===== src/rtl/serial_subtractor_8bit.sv =====
`timescale 1ns/1ps
`default_nettype none
// ============================================================================
// Module   : serial_subtractor_8bit
// Brief    : Bit-serial subtractor, diff = a - b - borrow_in, LSB first, with a
//            start/busy/done handshake. Optional macro SUB_SIGNED_OVF_EN adds
//            the ovf_signed output.
// Revision : 1.0 - initial release
// ============================================================================
module serial_subtractor_8bit #(
    parameter int NUM_BITS = 8
) (
    input  logic                clk,
    input  logic                rst,
    input  logic                start,
    input  logic [NUM_BITS-1:0] a,
    input  logic [NUM_BITS-1:0] b,
    input  logic                borrow_in,
    output logic                busy,
    output logic                done,
    output logic [NUM_BITS-1:0] diff,
    output logic                underflow
`ifdef SUB_SIGNED_OVF_EN
    ,
    output logic                ovf_signed
`endif
);

    localparam int            CW      = $clog2(NUM_BITS);
    localparam logic [CW-1:0] C_LAST  = CW'(NUM_BITS - 1);

    localparam logic [1:0] S_IDLE  = 2'd0;
    localparam logic [1:0] S_SHIFT = 2'd1;
    localparam logic [1:0] S_DONE  = 2'd2;

    logic [1:0]          state_q, state_d;
    logic [NUM_BITS-1:0] sa_q, sa_d;
    logic [NUM_BITS-1:0] sb_q, sb_d;
    logic                br_q, br_d;
    logic [CW-1:0]       cnt_q, cnt_d;
    // Only NUM_BITS-1 result bits are kept; the final bit goes straight to diff.
    logic [NUM_BITS-2:0] res_q, res_d;
    logic [NUM_BITS-1:0] diff_q, diff_d;
    logic                underflow_q, underflow_d;

    logic accept;
    logic last;
    logic bit_w;
    logic br_next;

    assign accept  = start && (state_q != S_SHIFT);
    assign last    = (state_q == S_SHIFT) && (cnt_q == C_LAST);
    assign bit_w   = sa_q[0] ^ sb_q[0] ^ br_q;
    assign br_next = (~sa_q[0] & sb_q[0]) | (~(sa_q[0] ^ sb_q[0]) & br_q);

    // State register
    always_ff @(posedge clk or posedge rst) begin
        if (rst) begin
            state_q <= S_IDLE;
        end else begin
            state_q <= state_d;
        end
    end

    // Next-state logic
    always_comb begin
        state_d = state_q;
        case (state_q)
            S_IDLE:  if (start) state_d = S_SHIFT;
            S_SHIFT: if (cnt_q == C_LAST) state_d = S_DONE;
            S_DONE:  state_d = start ? S_SHIFT : S_IDLE;
            default: state_d = S_IDLE;
        endcase
    end

    // Output logic
    always_comb begin
        busy = (state_q == S_SHIFT);
        done = (state_q == S_DONE);
    end

    always_comb begin
        sa_d        = sa_q;
        sb_d        = sb_q;
        br_d        = br_q;
        cnt_d       = cnt_q;
        res_d       = res_q;
        diff_d      = diff_q;
        underflow_d = underflow_q;
        if (accept) begin
            sa_d  = a;
            sb_d  = b;
            br_d  = borrow_in;
            cnt_d = '0;
            res_d = '0;
        end else if (state_q == S_SHIFT) begin
            sa_d  = {1'b0, sa_q[NUM_BITS-1:1]};
            sb_d  = {1'b0, sb_q[NUM_BITS-1:1]};
            br_d  = br_next;
            res_d = {bit_w, res_q} >> 1;
            cnt_d = cnt_q + 1'b1;
            if (last) begin
                diff_d      = {bit_w, res_q};
                underflow_d = br_next;
                cnt_d       = '0;
            end
        end
    end

    always_ff @(posedge clk or posedge rst) begin
        if (rst) begin
            sa_q        <= '0;
            sb_q        <= '0;
            br_q        <= 1'b0;
            cnt_q       <= '0;
            res_q       <= '0;
            diff_q      <= '0;
            underflow_q <= 1'b0;
        end else begin
            sa_q        <= sa_d;
            sb_q        <= sb_d;
            br_q        <= br_d;
            cnt_q       <= cnt_d;
            res_q       <= res_d;
            diff_q      <= diff_d;
            underflow_q <= underflow_d;
        end
    end

    assign diff      = diff_q;
    assign underflow = underflow_q;

`ifdef SUB_SIGNED_OVF_EN
    // Operand MSBs are kept because sa/sb have shifted them out by completion.
    logic a_msb_q, a_msb_d;
    logic b_msb_q, b_msb_d;
    logic ovf_q, ovf_d;

    always_comb begin
        a_msb_d = a_msb_q;
        b_msb_d = b_msb_q;
        ovf_d   = ovf_q;
        if (accept) begin
            a_msb_d = a[NUM_BITS-1];
            b_msb_d = b[NUM_BITS-1];
        end else if (last) begin
            ovf_d = (a_msb_q != b_msb_q) && (bit_w != a_msb_q);
        end
    end

    always_ff @(posedge clk or posedge rst) begin
        if (rst) begin
            a_msb_q <= 1'b0;
            b_msb_q <= 1'b0;
            ovf_q   <= 1'b0;
        end else begin
            a_msb_q <= a_msb_d;
            b_msb_q <= b_msb_d;
            ovf_q   <= ovf_d;
        end
    end

    assign ovf_signed = ovf_q;
`endif

endmodule
`default_nettype wire

===== config.mk =====
export PLATFORM = ihp-sg13g2
export DESIGN_NAME = serial_subtractor_8bit
export DESIGN_NICKNAME = d
export VERILOG_FILES = /design/src/rtl/serial_subtractor_8bit.sv
export SDC_FILE = /design/constraint.sdc
export NUM_CORES = 1
export LEC_CHECK = 0
export BUFFER_PORTS_ARGS = -buffer_cell sg13g2_buf_1
export CAP_MARGIN = 40
export CORE_ASPECT_RATIO = 1.1
export CORE_MARGIN = 35
export CORE_UTILIZATION = 25
export DETAILED_ROUTE_END_ITERATION = 8
export PLACE_DENSITY = 0.42
export SLEW_MARGIN = 20
export SYNTH_ARGS = -nofsm -noshare
export SYNTH_HDL_FRONTEND = slang
export SYNTH_SLANG_ARGS = --single-unit

===== constraint.sdc =====
create_clock -name clk -period 1 [get_ports clk]
set_input_delay 0.15 -clock clk [delete_from_list [all_inputs] [get_ports clk]]
set_output_delay 0.15 -clock clk [all_outputs]
set_load 0.02 [all_outputs]

==> results of run 1 <==
==> per-layer routing <==
layer	share of wire [%]	GRT usage, %
Metal2	51	5.56
Metal5	0	0
Metal3	49	4.43
Metal4	0.035	0
==> cell usage in the layout, fill, tap and decap left out, types with 2 or more instances in the layout <==
master	n
a21oi_1	17
buf_1	47
buf_2	5
buf_4	9
buf_8	2
dfrbpq_1	38
inv_1	4
mux2_1	13
nand2_1	23
nand2b_1	10
nand3b_1	2
nor2b_1	17
o21ai_1	24
xnor2_1	2
==> how the worst min path moves through the flow <==
stage,from,end,depth (start not counted)
CTS,b[7],sb_q[7]$_DFFE_PP0P_,3
global route,b[7],sb_q[7]$_DFFE_PP0P_,3
floorplan,a[7],sa_q[7]$_DFFE_PP0P_,2
detailed placement,sa_q[4]$_DFFE_PP0P_,sa_q[3]$_DFFE_PP0P_,2
finish,b[7],sb_q[7]$_DFFE_PP0P_,3
global placement,sa_q[3]$_DFFE_PP0P_,sa_q[2]$_DFFE_PP0P_,2
==> cell families (layout without fill, tap and decap cells) <==
| family | after synthesis | after routing | share of synthesized area [%] |
|---|---|---|---|
| and+or+nand+nor | 56 | 56 | 15.3 |
| AOI/OAI and AO/OA | 41 | 41 | 11.8 |
| DFF | 38 | 38 | 59.1 |
| buffers and inverters | 15 | 69 | 4.95 |
| muxes | 13 | 13 | 7.48 |
| xor gates and xnor gates | 3 | 3 | 1.38 |
==> per-stage QoR <==
stage | hold WS [ns] | util (%) | total power, mW | std cells
after floorplan | 0.260 | - | 4.19 | 166
after global placement | 0.273 | 28.7 | 4.56 | 209
after detailed placement | 0.271 | 28.7 | 4.56 | 209
after CTS | 0.0766 | 29.8 | 5.24 | 220
after global routing | 0.0713 | 29.8 | 5.48 | 220
final | 0.0889 | 29.8 | 5.15 | 220
==> final cells by class <==
cell class / instances / area (um^2) / area share [%]
clock buffer: 9 / 131 / 3.62
clock inverter: 2 / 10.9 / 0.302
inverter: 4 / 36.3 / 1.01
multi-input combinational: 113 / 1130 / 31.4
sequential: 38 / 1860 / 51.6
timing repair buffer: 54 / 434 / 12.0
==> where the power goes <==
group | internal [mW] | switching [mW]
sequential | 2.95 | 0.219
combinational | 0.630 | 0.678
clock | 0.335 | 0.338
total | 3.92 | 1.23
==> state kept, by name, indices dropped and copies added, names as in the netlist <==
signal	flops
br_q	1
cnt_q	3
res_q	7
underflow	1
state_q	2
sb_q	8
sa_q	8
diff	8
==> tightest hold or removal path: cells and delay by family <==
family | cells | cell delay (ns)
compound gates | 1 | 0.05
buf+inv | 1 | 0.05
simple gates | 1 | 0.04
==> impl_metrics.tcl, run 1 <==
set metrics [dict create \
    n_fill_cell 826 \
    p_leak_nw 542 \
    grt_max_degree 9 \
    endpoint_kind "flip-flop" \
    worst_ep_arrival_time_ns 1.01 \
    critPathBufInv 3 \
    max_slew_margin_pct 90.7 \
    r2r_end "sb_q[4]$_DFFE_PP0P_" \
    diodes 0 \
    clock_path_buffers 2 \
    worstMarginPinSlew_ns 0.232 \
    synth_top_area_cell "dfrbpq_1" \
    grt_pass1_wl_um 8760 \
    slowest_delay_ns 0.18 \
    fin_crit_sh_pct 91.1 \
    initial_core_util_pct 26.1 \
    drt-metal2-wl_um 2900 \
    h-tree-depth 3 \
    critPathKind "flip-flop to flip-flop" \
    min_period_ns 0.911 \
    wl_metal3_um 2770 \
    worstPathCellList "nand2b_2, inv_8, buf_1, buf_1, nand2_1, o21ai_1" \
    cts_hold_buf 0 \
    crit_path_max_fanout 7 \
    cts_setup_buffers 0 \
    io_pins 31 \
    tap_cells 0 \
    dieArea_mm2 0.0332 \
    row_count 30 \
    post_cts_resized 0 \
    yosys-top-cells-count "38 x dfrbpq_1, 24 x o21ai_1, 23 x nand2_1, 17 x a21oi_1, 17 x nor2b_1" \
    dp_hpwl_um 4520 \
    cts_tree "built" \
    cpLargestDelayFamily "buffers and inverters" \
    port_buffers 30 \
    viasPerCell 5.45 \
    fmax_ghz 1.10 \
    core_area_mm2 0.0121 \
    crit_top_cell "buf_1" \
    r2r_slack_ns 0.09 \
    setup_viol 0 \
    finalHoldViolations 0 \
    antenna_left 0 \
    overflow 0 \
    cts_buffers 9 \
    synthFlopType "dfrbpq_1" \
    netlist_area_mm2 0.00315 \
    yosysMostFrequentCell "dfrbpq_1" \
    ys_ff_latch 38 \
    cp-endpoint "sb_q[4]$_DFFE_PP0P_" \
    syn_inst 166 \
    syn2layout_area_growth_pct 14.5 \
    hp-class "primary input to flip-flop" \
    drive_gt1_share_pct 8.64 \
    start_kind "flip-flop" \
    globalplace.congestion 0.490 \
    rr_startpoint "state_q[1]$_DFFE_PP0P_" \
    tns_ns 0 \
    syn-num-nets 186 \
    die_x_um 177 \
    drv_fanout 0 \
    fin_area_mm2 0.00361 \
    vias 1200 \
    grt_pass1_vias 1367 \
    drc 0 \
    drtIter0Drc 23 \
    maxCapViolations 0 \
    drv_slew 0 \
    die_height_um 188 \
    cp.required_ns 1.10 \
    final.setup_skew_ns 0.00414 \
    antenna_found_initial 0 \
    power_density_mw_per_mm2 1430 \
    placed_area_mm2 0.00347 \
    clock_latency_ns 0.23 \
    clkSlewWorstSetupHoldPaths_ns 0.04 \
    grt_usage_pct 2.48 \
    netlist_top_cells_area "dfrbpq_1 59%, mux2_1 7.5%, o21ai_1 6.9%" \
    slowest_stage "dfrbpq_1" \
    synth.avg_cell_area_um2 19.0 \
    clock_sinks 38 \
    crit_start "state_q[1]$_DFFE_PP0P_" \
    firstDrtPassIters 4 \
    root_buffer "buf_4" \
    rr_worst_depth 6 \
    yosysSeqAreaShare_pct 59.1 \
    dp_slack_ns 0.107 \
    rsz0062_at_grt "false" \
    final_nets 240 \
    wl_metal4_um 2 \
    wl_per_cell_um 25.7 \
    cp.depth 6 \
    timing.final.ws_setup_ns 0.0887 \
    outcome "completed" \
    synth_warnings 1 \
    yosysUniqueCellTypes 19 \
    synth_top_area_share_pct 59.1 \
    ir_worst_vdd_v 0.00763 \
    wirelength_um 5660 \
]
No activity file was read; power rests on OpenSTA's default activity.
==> run 2, diff against run 1 <==
==> constraint.sdc (replaced) <==
create_clock -name clk -period 1 [get_ports clk]
set_input_delay 0.1 -clock clk [delete_from_list [all_inputs] [get_ports clk]]
set_output_delay 0.1 -clock clk [all_outputs]
set_load 0.02 [all_outputs]
==> run 2 against run 1 <==
  * Combinational power is 6% higher
  * Die area stayed put
  * Worst hold slack worse by 0.051 ns
  * Sequential share of layout area is 0.54 points lower
  * Setup slack worse by 0.013 ns
  * Maximum frequency is 1.4% lower
  * Non-clock buffer count is 1 higher
  * First-iteration DRC count is 83% higher
  * Final area is 1.1% higher
  * Flip-flop and latch count stayed put
  * Critical path type is now flip-flop to output pin
==> impl_metrics.tcl, run 2 (same netlist as run 1, synthesis figures left out) <==
set metrics [dict create \
    tns_ns 0 \
    grt_pass1_vias 1295 \
    max_slew_margin_pct 90.6 \
    firstDrtPassIters 2 \
    dp_hpwl_um 4460 \
    drtIter0Drc 42 \
    wl_metal4_um 2 \
    outcome "completed" \
    row_count 30 \
    fmax_ghz 1.08 \
    drt-metal2-wl_um 3130 \
    maxCapViolations 0 \
    crit_path_max_fanout 8 \
    cts_tree "built" \
    drc 0 \
    overflow 0 \
    wl_per_cell_um 26.0 \
    clkSlewWorstSetupHoldPaths_ns 0.04 \
    worst_ep_arrival_time_ns 0.82 \
    fin_crit_sh_pct 92.5 \
    tap_cells 0 \
    viasPerCell 5.46 \
    start_kind "flip-flop" \
    endpoint_kind "output pin" \
    die_x_um 177 \
    grt_usage_pct 2.46 \
    most-common-layout-cells "46 x buf_1, 38 x dfrbpq_1, 24 x o21ai_1" \
    drive_gt1_share_pct 9.05 \
    rsz0062_at_grt "false" \
    drv_slew 0 \
    worstMarginPinSlew_ns 0.236 \
    p_leak_nw 539 \
    ir_worst_vdd_v 0.00742 \
    clock_path_buffers 2 \
    wirelength_um 5750 \
    clock_latency_ns 0.23 \
    cts_buffers 9 \
    vias 1207 \
    hp-class "primary input to flip-flop" \
    finalHoldViolations 0 \
    clock_sinks 38 \
    setup_viol 0 \
    power_density_mw_per_mm2 1440 \
    initial_core_util_pct 26.1 \
    core_area_mm2 0.0121 \
    antenna_found_initial 0 \
    drv_fanout 0 \
    final_nets 241 \
    h-tree-depth 3 \
    min_period_ns 0.925 \
    root_buffer "buf_4" \
    io_pins 31 \
    die_height_um 188 \
    syn2layout_area_growth_pct 15.7 \
    power.total_mw 5.26 \
    globalplace.congestion 0.493 \
    critPathKind "flip-flop to output pin" \
    final.setup_skew_ns 0.00435 \
    port_buffers 30 \
    cp.required_ns 0.90 \
    cts_hold_buf 0 \
    grt_pass1_wl_um 8760 \
    mostFrequentLayoutCell "buf_1" \
    wl_metal3_um 2610 \
    dieArea_mm2 0.0332 \
    diodes 0 \
    grt_max_degree 9 \
    antenna_left 0 \
]
[run 2: repair_timing]
item	CTS	global route
endpoints found under the hold margin	0	0
pin swaps	0	0
endpoints found under the setup margin	1	2
setup buffers	1	0
gates resized for setup	7	1
[run 2: power breakdown]
group / switching [mW] / internal, mW
clock network: 0.348 / 0.335
logic: 0.685 / 0.709
registers: 0.228 / 2.95
[run 2: per-layer routing]
layer	global-route usage [%]	part of all wire, %	vias up
Metal1	-	-	695
Metal2	5.53	54	510
Metal3	4.38	45	2
Metal4	0	0.035	0
Metal5	0	0	-
[run 2: cell type report]
class,instances,area (um^2)
Sequential cell,38,1860
Multi-Input combinational cell,113,1130
Clock buffer,9,131
Timing Repair Buffer,55,474
Clock inverter,2,10.9
Fill cell,827,8440
Inverter,4,34.5
[run 2: metrics by stage]
step / utilization, % / area (um^2) / worst slack, ns / hold slack (ns) / cells
floorplan: - / 3150 / 0.0313 / 0.210 / 166
global placement: 28.6 / 3460 / 0.0812 / 0.267 / 210
detailed placement: 28.6 / 3460 / 0.0787 / 0.271 / 210
CTS: 30.2 / 3640 / 0.0215 / 0.0241 / 222
global route: 30.2 / 3650 / 0.000755 / 0.0198 / 221
finish: 30.2 / 3650 / 0.0755 / 0.0381 / 221
[run 2: worst max-delay path, stage by stage (launching register included)]
cell and delay [ns]:
dfrbpq_1 0.18, nand2b_2 0.14, inv_8 0.04, buf_8 0.08, buf_8 0.08, buf_8 0.07
[run 2: worst paths after layout]
kind                                         from                    to  slack, ns  cells past startpoint
setup / recovery           state_q[1]$_DFFE_PP0P_                  busy       0.08                      5
hold / removal                               b[7]   sb_q[7]$_DFFE_PP0P_       0.04                      3
setup reg to reg           state_q[1]$_DFFE_PP0P_  res_q[0]$_DFFE_PP0P_       0.10                      6
hold reg to reg               sb_q[2]$_DFFE_PP0P_   sb_q[1]$_DFFE_PP0P_       0.28                      2
max in group asynchronous                     rst   sb_q[3]$_DFFE_PP0P_       0.53                      3
min in group asynchronous                     rst  res_q[0]$_DFFE_PP0P_       0.17                      2
==> run 3, diff against run 2 <==
- ABC_AREA: default -> 1
- BUFFER_PORTS_ARGS: -buffer_cell sg13g2_buf_1 -> default
- DONT_BUFFER_PORTS: default -> 1
- PLACE_DENSITY: 0.42 -> 0.4
==> run 3 against run 2 <==
  * Critical path depth increased by 2
  * Final cell count increased by 2.7%
  * Via count increased by 3.7%
  * Total power decreased by 4.6%
  * Clock power about the same
==> impl_metrics.tcl, run 3 <==
set metrics [dict create \
    outcome "completed" \
    fmax_ghz 1.12 \
    vias 1252 \
    grt_pass1_wl_um 9680 \
    start_kind "flip-flop" \
    drv_fanout 0 \
    clock_sinks 38 \
    globalplace.congestion 0.479 \
    grt_usage_pct 2.80 \
    syn2layout_area_growth_pct 16.3 \
    cts_tree "built" \
    tap_cells 0 \
    firstDrtPassIters 4 \
    die_x_um 175 \
    fin_area_mm2 0.00354 \
    cts_buffers 9 \
    row_count 29 \
    drc 0 \
    h-tree-depth 3 \
    min_period_ns 0.893 \
    synthFlopType "dfrbpq_1" \
    most-common-layout-cells "76 x nand2_1, 36 x dfrbpq_1, 18 x inv_1, 18 x nand3_1, 17 x o21ai_1" \
    drive_gt1_share_pct 11.5 \
    r2r_end "sb_q[0]$_DFFE_PP0P_" \
    yosysMostFrequentCell "nand2_1" \
    synth_top_area_share_pct 61.1 \
    tns_ns 0 \
    root_buffer "buf_4" \
    drtIter0Drc 62 \
    netlist_top_cells_area "dfrbpq_1 61%, nand2_1 18%, nand3_1 5.4%" \
    max_slew_margin_pct 91.5 \
    dp_hpwl_um 4730 \
    grt_pass1_vias 1407 \
    ir_worst_vdd_v 0.00625 \
    ys_ff_latch 38 \
    clock_path_buffers 2 \
    worst_ep_arrival_time_ns 1.01 \
    rr_worst_depth 7 \
    clkSlewWorstSetupHoldPaths_ns 0.04 \
    cp.required_ns 1.11 \
    yosysSeqAreaShare_pct 61.1 \
    power_density_mw_per_mm2 1420 \
    endpoint_kind "flip-flop" \
    grt_max_degree 9 \
    finalHoldViolations 0 \
    slowest_delay_ns 0.20 \
    worstPathCellList "inv_2, nand2_2, inv_4, nor2_2, buf_1, nand2_1, nand3_1" \
    yosysUniqueCellTypes 18 \
    antenna_found_initial 0 \
    worstHoldStart "borrow_in" \
    syn-num-nets 207 \
    port_buffers 0 \
    mostFrequentLayoutCell "nand2_1" \
    wirelength_um 6230 \
    setup_viol 0 \
    drv_slew 0 \
    p_leak_nw 513 \
    antenna_left 0 \
    wl_per_cell_um 27.4 \
    critPathKind "flip-flop to flip-flop" \
    slowest_stage "buf_1" \
    netlist_area_mm2 0.00304 \
    synth_warnings 1 \
    hp-class "primary input to flip-flop" \
    die_height_um 186 \
    fin_crit_sh_pct 89.3 \
    viasPerCell 5.52 \
    worstMarginPinSlew_ns 0.214 \
    maxCapViolations 0 \
    dieArea_mm2 0.0325 \
    yosys-top-cells-count "76 x nand2_1, 38 x dfrbpq_1, 18 x nand3_1, 17 x o21ai_1, 16 x inv_1" \
    core_area_mm2 0.0115 \
    final_nets 247 \
    clock_latency_ns 0.23 \
    synth_top_area_cell "dfrbpq_1" \
    placed_area_mm2 0.00313 \
    hold_path_end "br_q$_DFFE_PP0P_" \
    rsz0062_at_grt "false" \
    overflow 0 \
    crit_path_max_fanout 8 \
    diodes 0 \
    io_pins 31 \
    final.setup_skew_ns 0.00401 \
    r2r_slack_ns 0.11 \
    synth.avg_cell_area_um2 16.3 \
    rr_startpoint "state_q[1]$_DFFE_PP0P_" \
    min_path_cells 2 \
    syn_inst 187 \
    initial_core_util_pct 26.4 \
]
==> run 3: how the worst max path moves through the flow <==
stage / from / end / slack, ns / cells after the start
after detailed placement: cnt_q[0]$_DFFE_PP0P_ / diff[1]$_DFFE_PP0P_ / 0.08 / 6
after floorplan: rst / br_q$_DFFE_PP0P_ / 0.03 / 1
after global placement: cnt_q[0]$_DFFE_PP0P_ / diff[0]$_DFFE_PP0P_ / 0.07 / 6
after CTS: cnt_q[0]$_DFFE_PP0P_ / diff[0]$_DFFE_PP0P_ / 0.07 / 6
after global routing: state_q[1]$_DFFE_PP0P_ / sb_q[0]$_DFFE_PP0P_ / 0.004 / 7
final: state_q[1]$_DFFE_PP0P_ / sb_q[0]$_DFFE_PP0P_ / 0.11 / 7
==> run 3: critical path: cells and delay by family, from the launching register on <==
| family | cells | cell delay (ns) |
|---|---|---|
| buffers and inverters | 3 | 0.28 |
| flip-flops | 1 | 0.18 |
| AND/OR/NAND/NOR | 4 | 0.32 |
==> run 3: cell families after synthesis <==
logic type | share of synthesized area (%)
flip-flops | 61.1
AND/OR/NAND/NOR | 25.5
AO/OA/AOI/OAI | 6.38
buffers and inverters | 6.97
==> run 3: area by class of cell <==
type | instances | area [um^2]
Inverter | 20 | 120
Timing Repair Buffer | 36 | 443
Sequential cell | 38 | 1870
Multi-Input combinational cell | 122 | 971
Clock inverter | 2 | 10.9
Fill cell | 778 | 7980
Clock buffer | 9 | 131
==> run 3: per-stage QoR <==
| stage | utilization, % | total power [mW] | hold WS, ns | setup slack [ns] | cells |
|---|---|---|---|---|---|
| after global placement | 27.1 | 4.35 | 0.203 | 0.0702 | 199 |
| final | 30.7 | 5.02 | 0.0222 | 0.107 | 227 |
| after detailed placement | 27.1 | 4.36 | 0.205 | 0.0790 | 199 |
| after CTS | 30.5 | 5.10 | 0.00696 | 0.0696 | 225 |
| after global routing | 30.7 | 5.38 | 0.00520 | 0.00356 | 227 |
| after floorplan | - | 4.01 | 0.199 | 0.0313 | 187 |
==> run 3: what timing repair did <==
item                       CTS  global route
setup endpoints to repair    0             6
gates resized for setup      0             2
hold endpoints to repair    15             1
hold buffers                15             1
setup buffers                0             1
==> run 3: layer usage <==
metal / track usage, % / wire length [um] / share of wire (%) / vias to the layer above
Metal5: 0 / 0 / 0 / -
Metal4: 0 / 13 / 0.21 / 0
Metal3: 4.64 / 2880 / 46 / 4
Metal2: 6.80 / 3340 / 54 / 550
Metal1: - / - / - / 698
==> run 3: power breakdown <==
| part | total, mW | internal, mW | switching (mW) |
|---|---|---|---|
| sequential | 3.27 | 2.95 | 0.318 |
| combinational | 1.06 | 0.412 | 0.650 |
| clock | 0.687 | 0.336 | 0.351 |
| total | 5.02 | 3.70 | 1.32 |
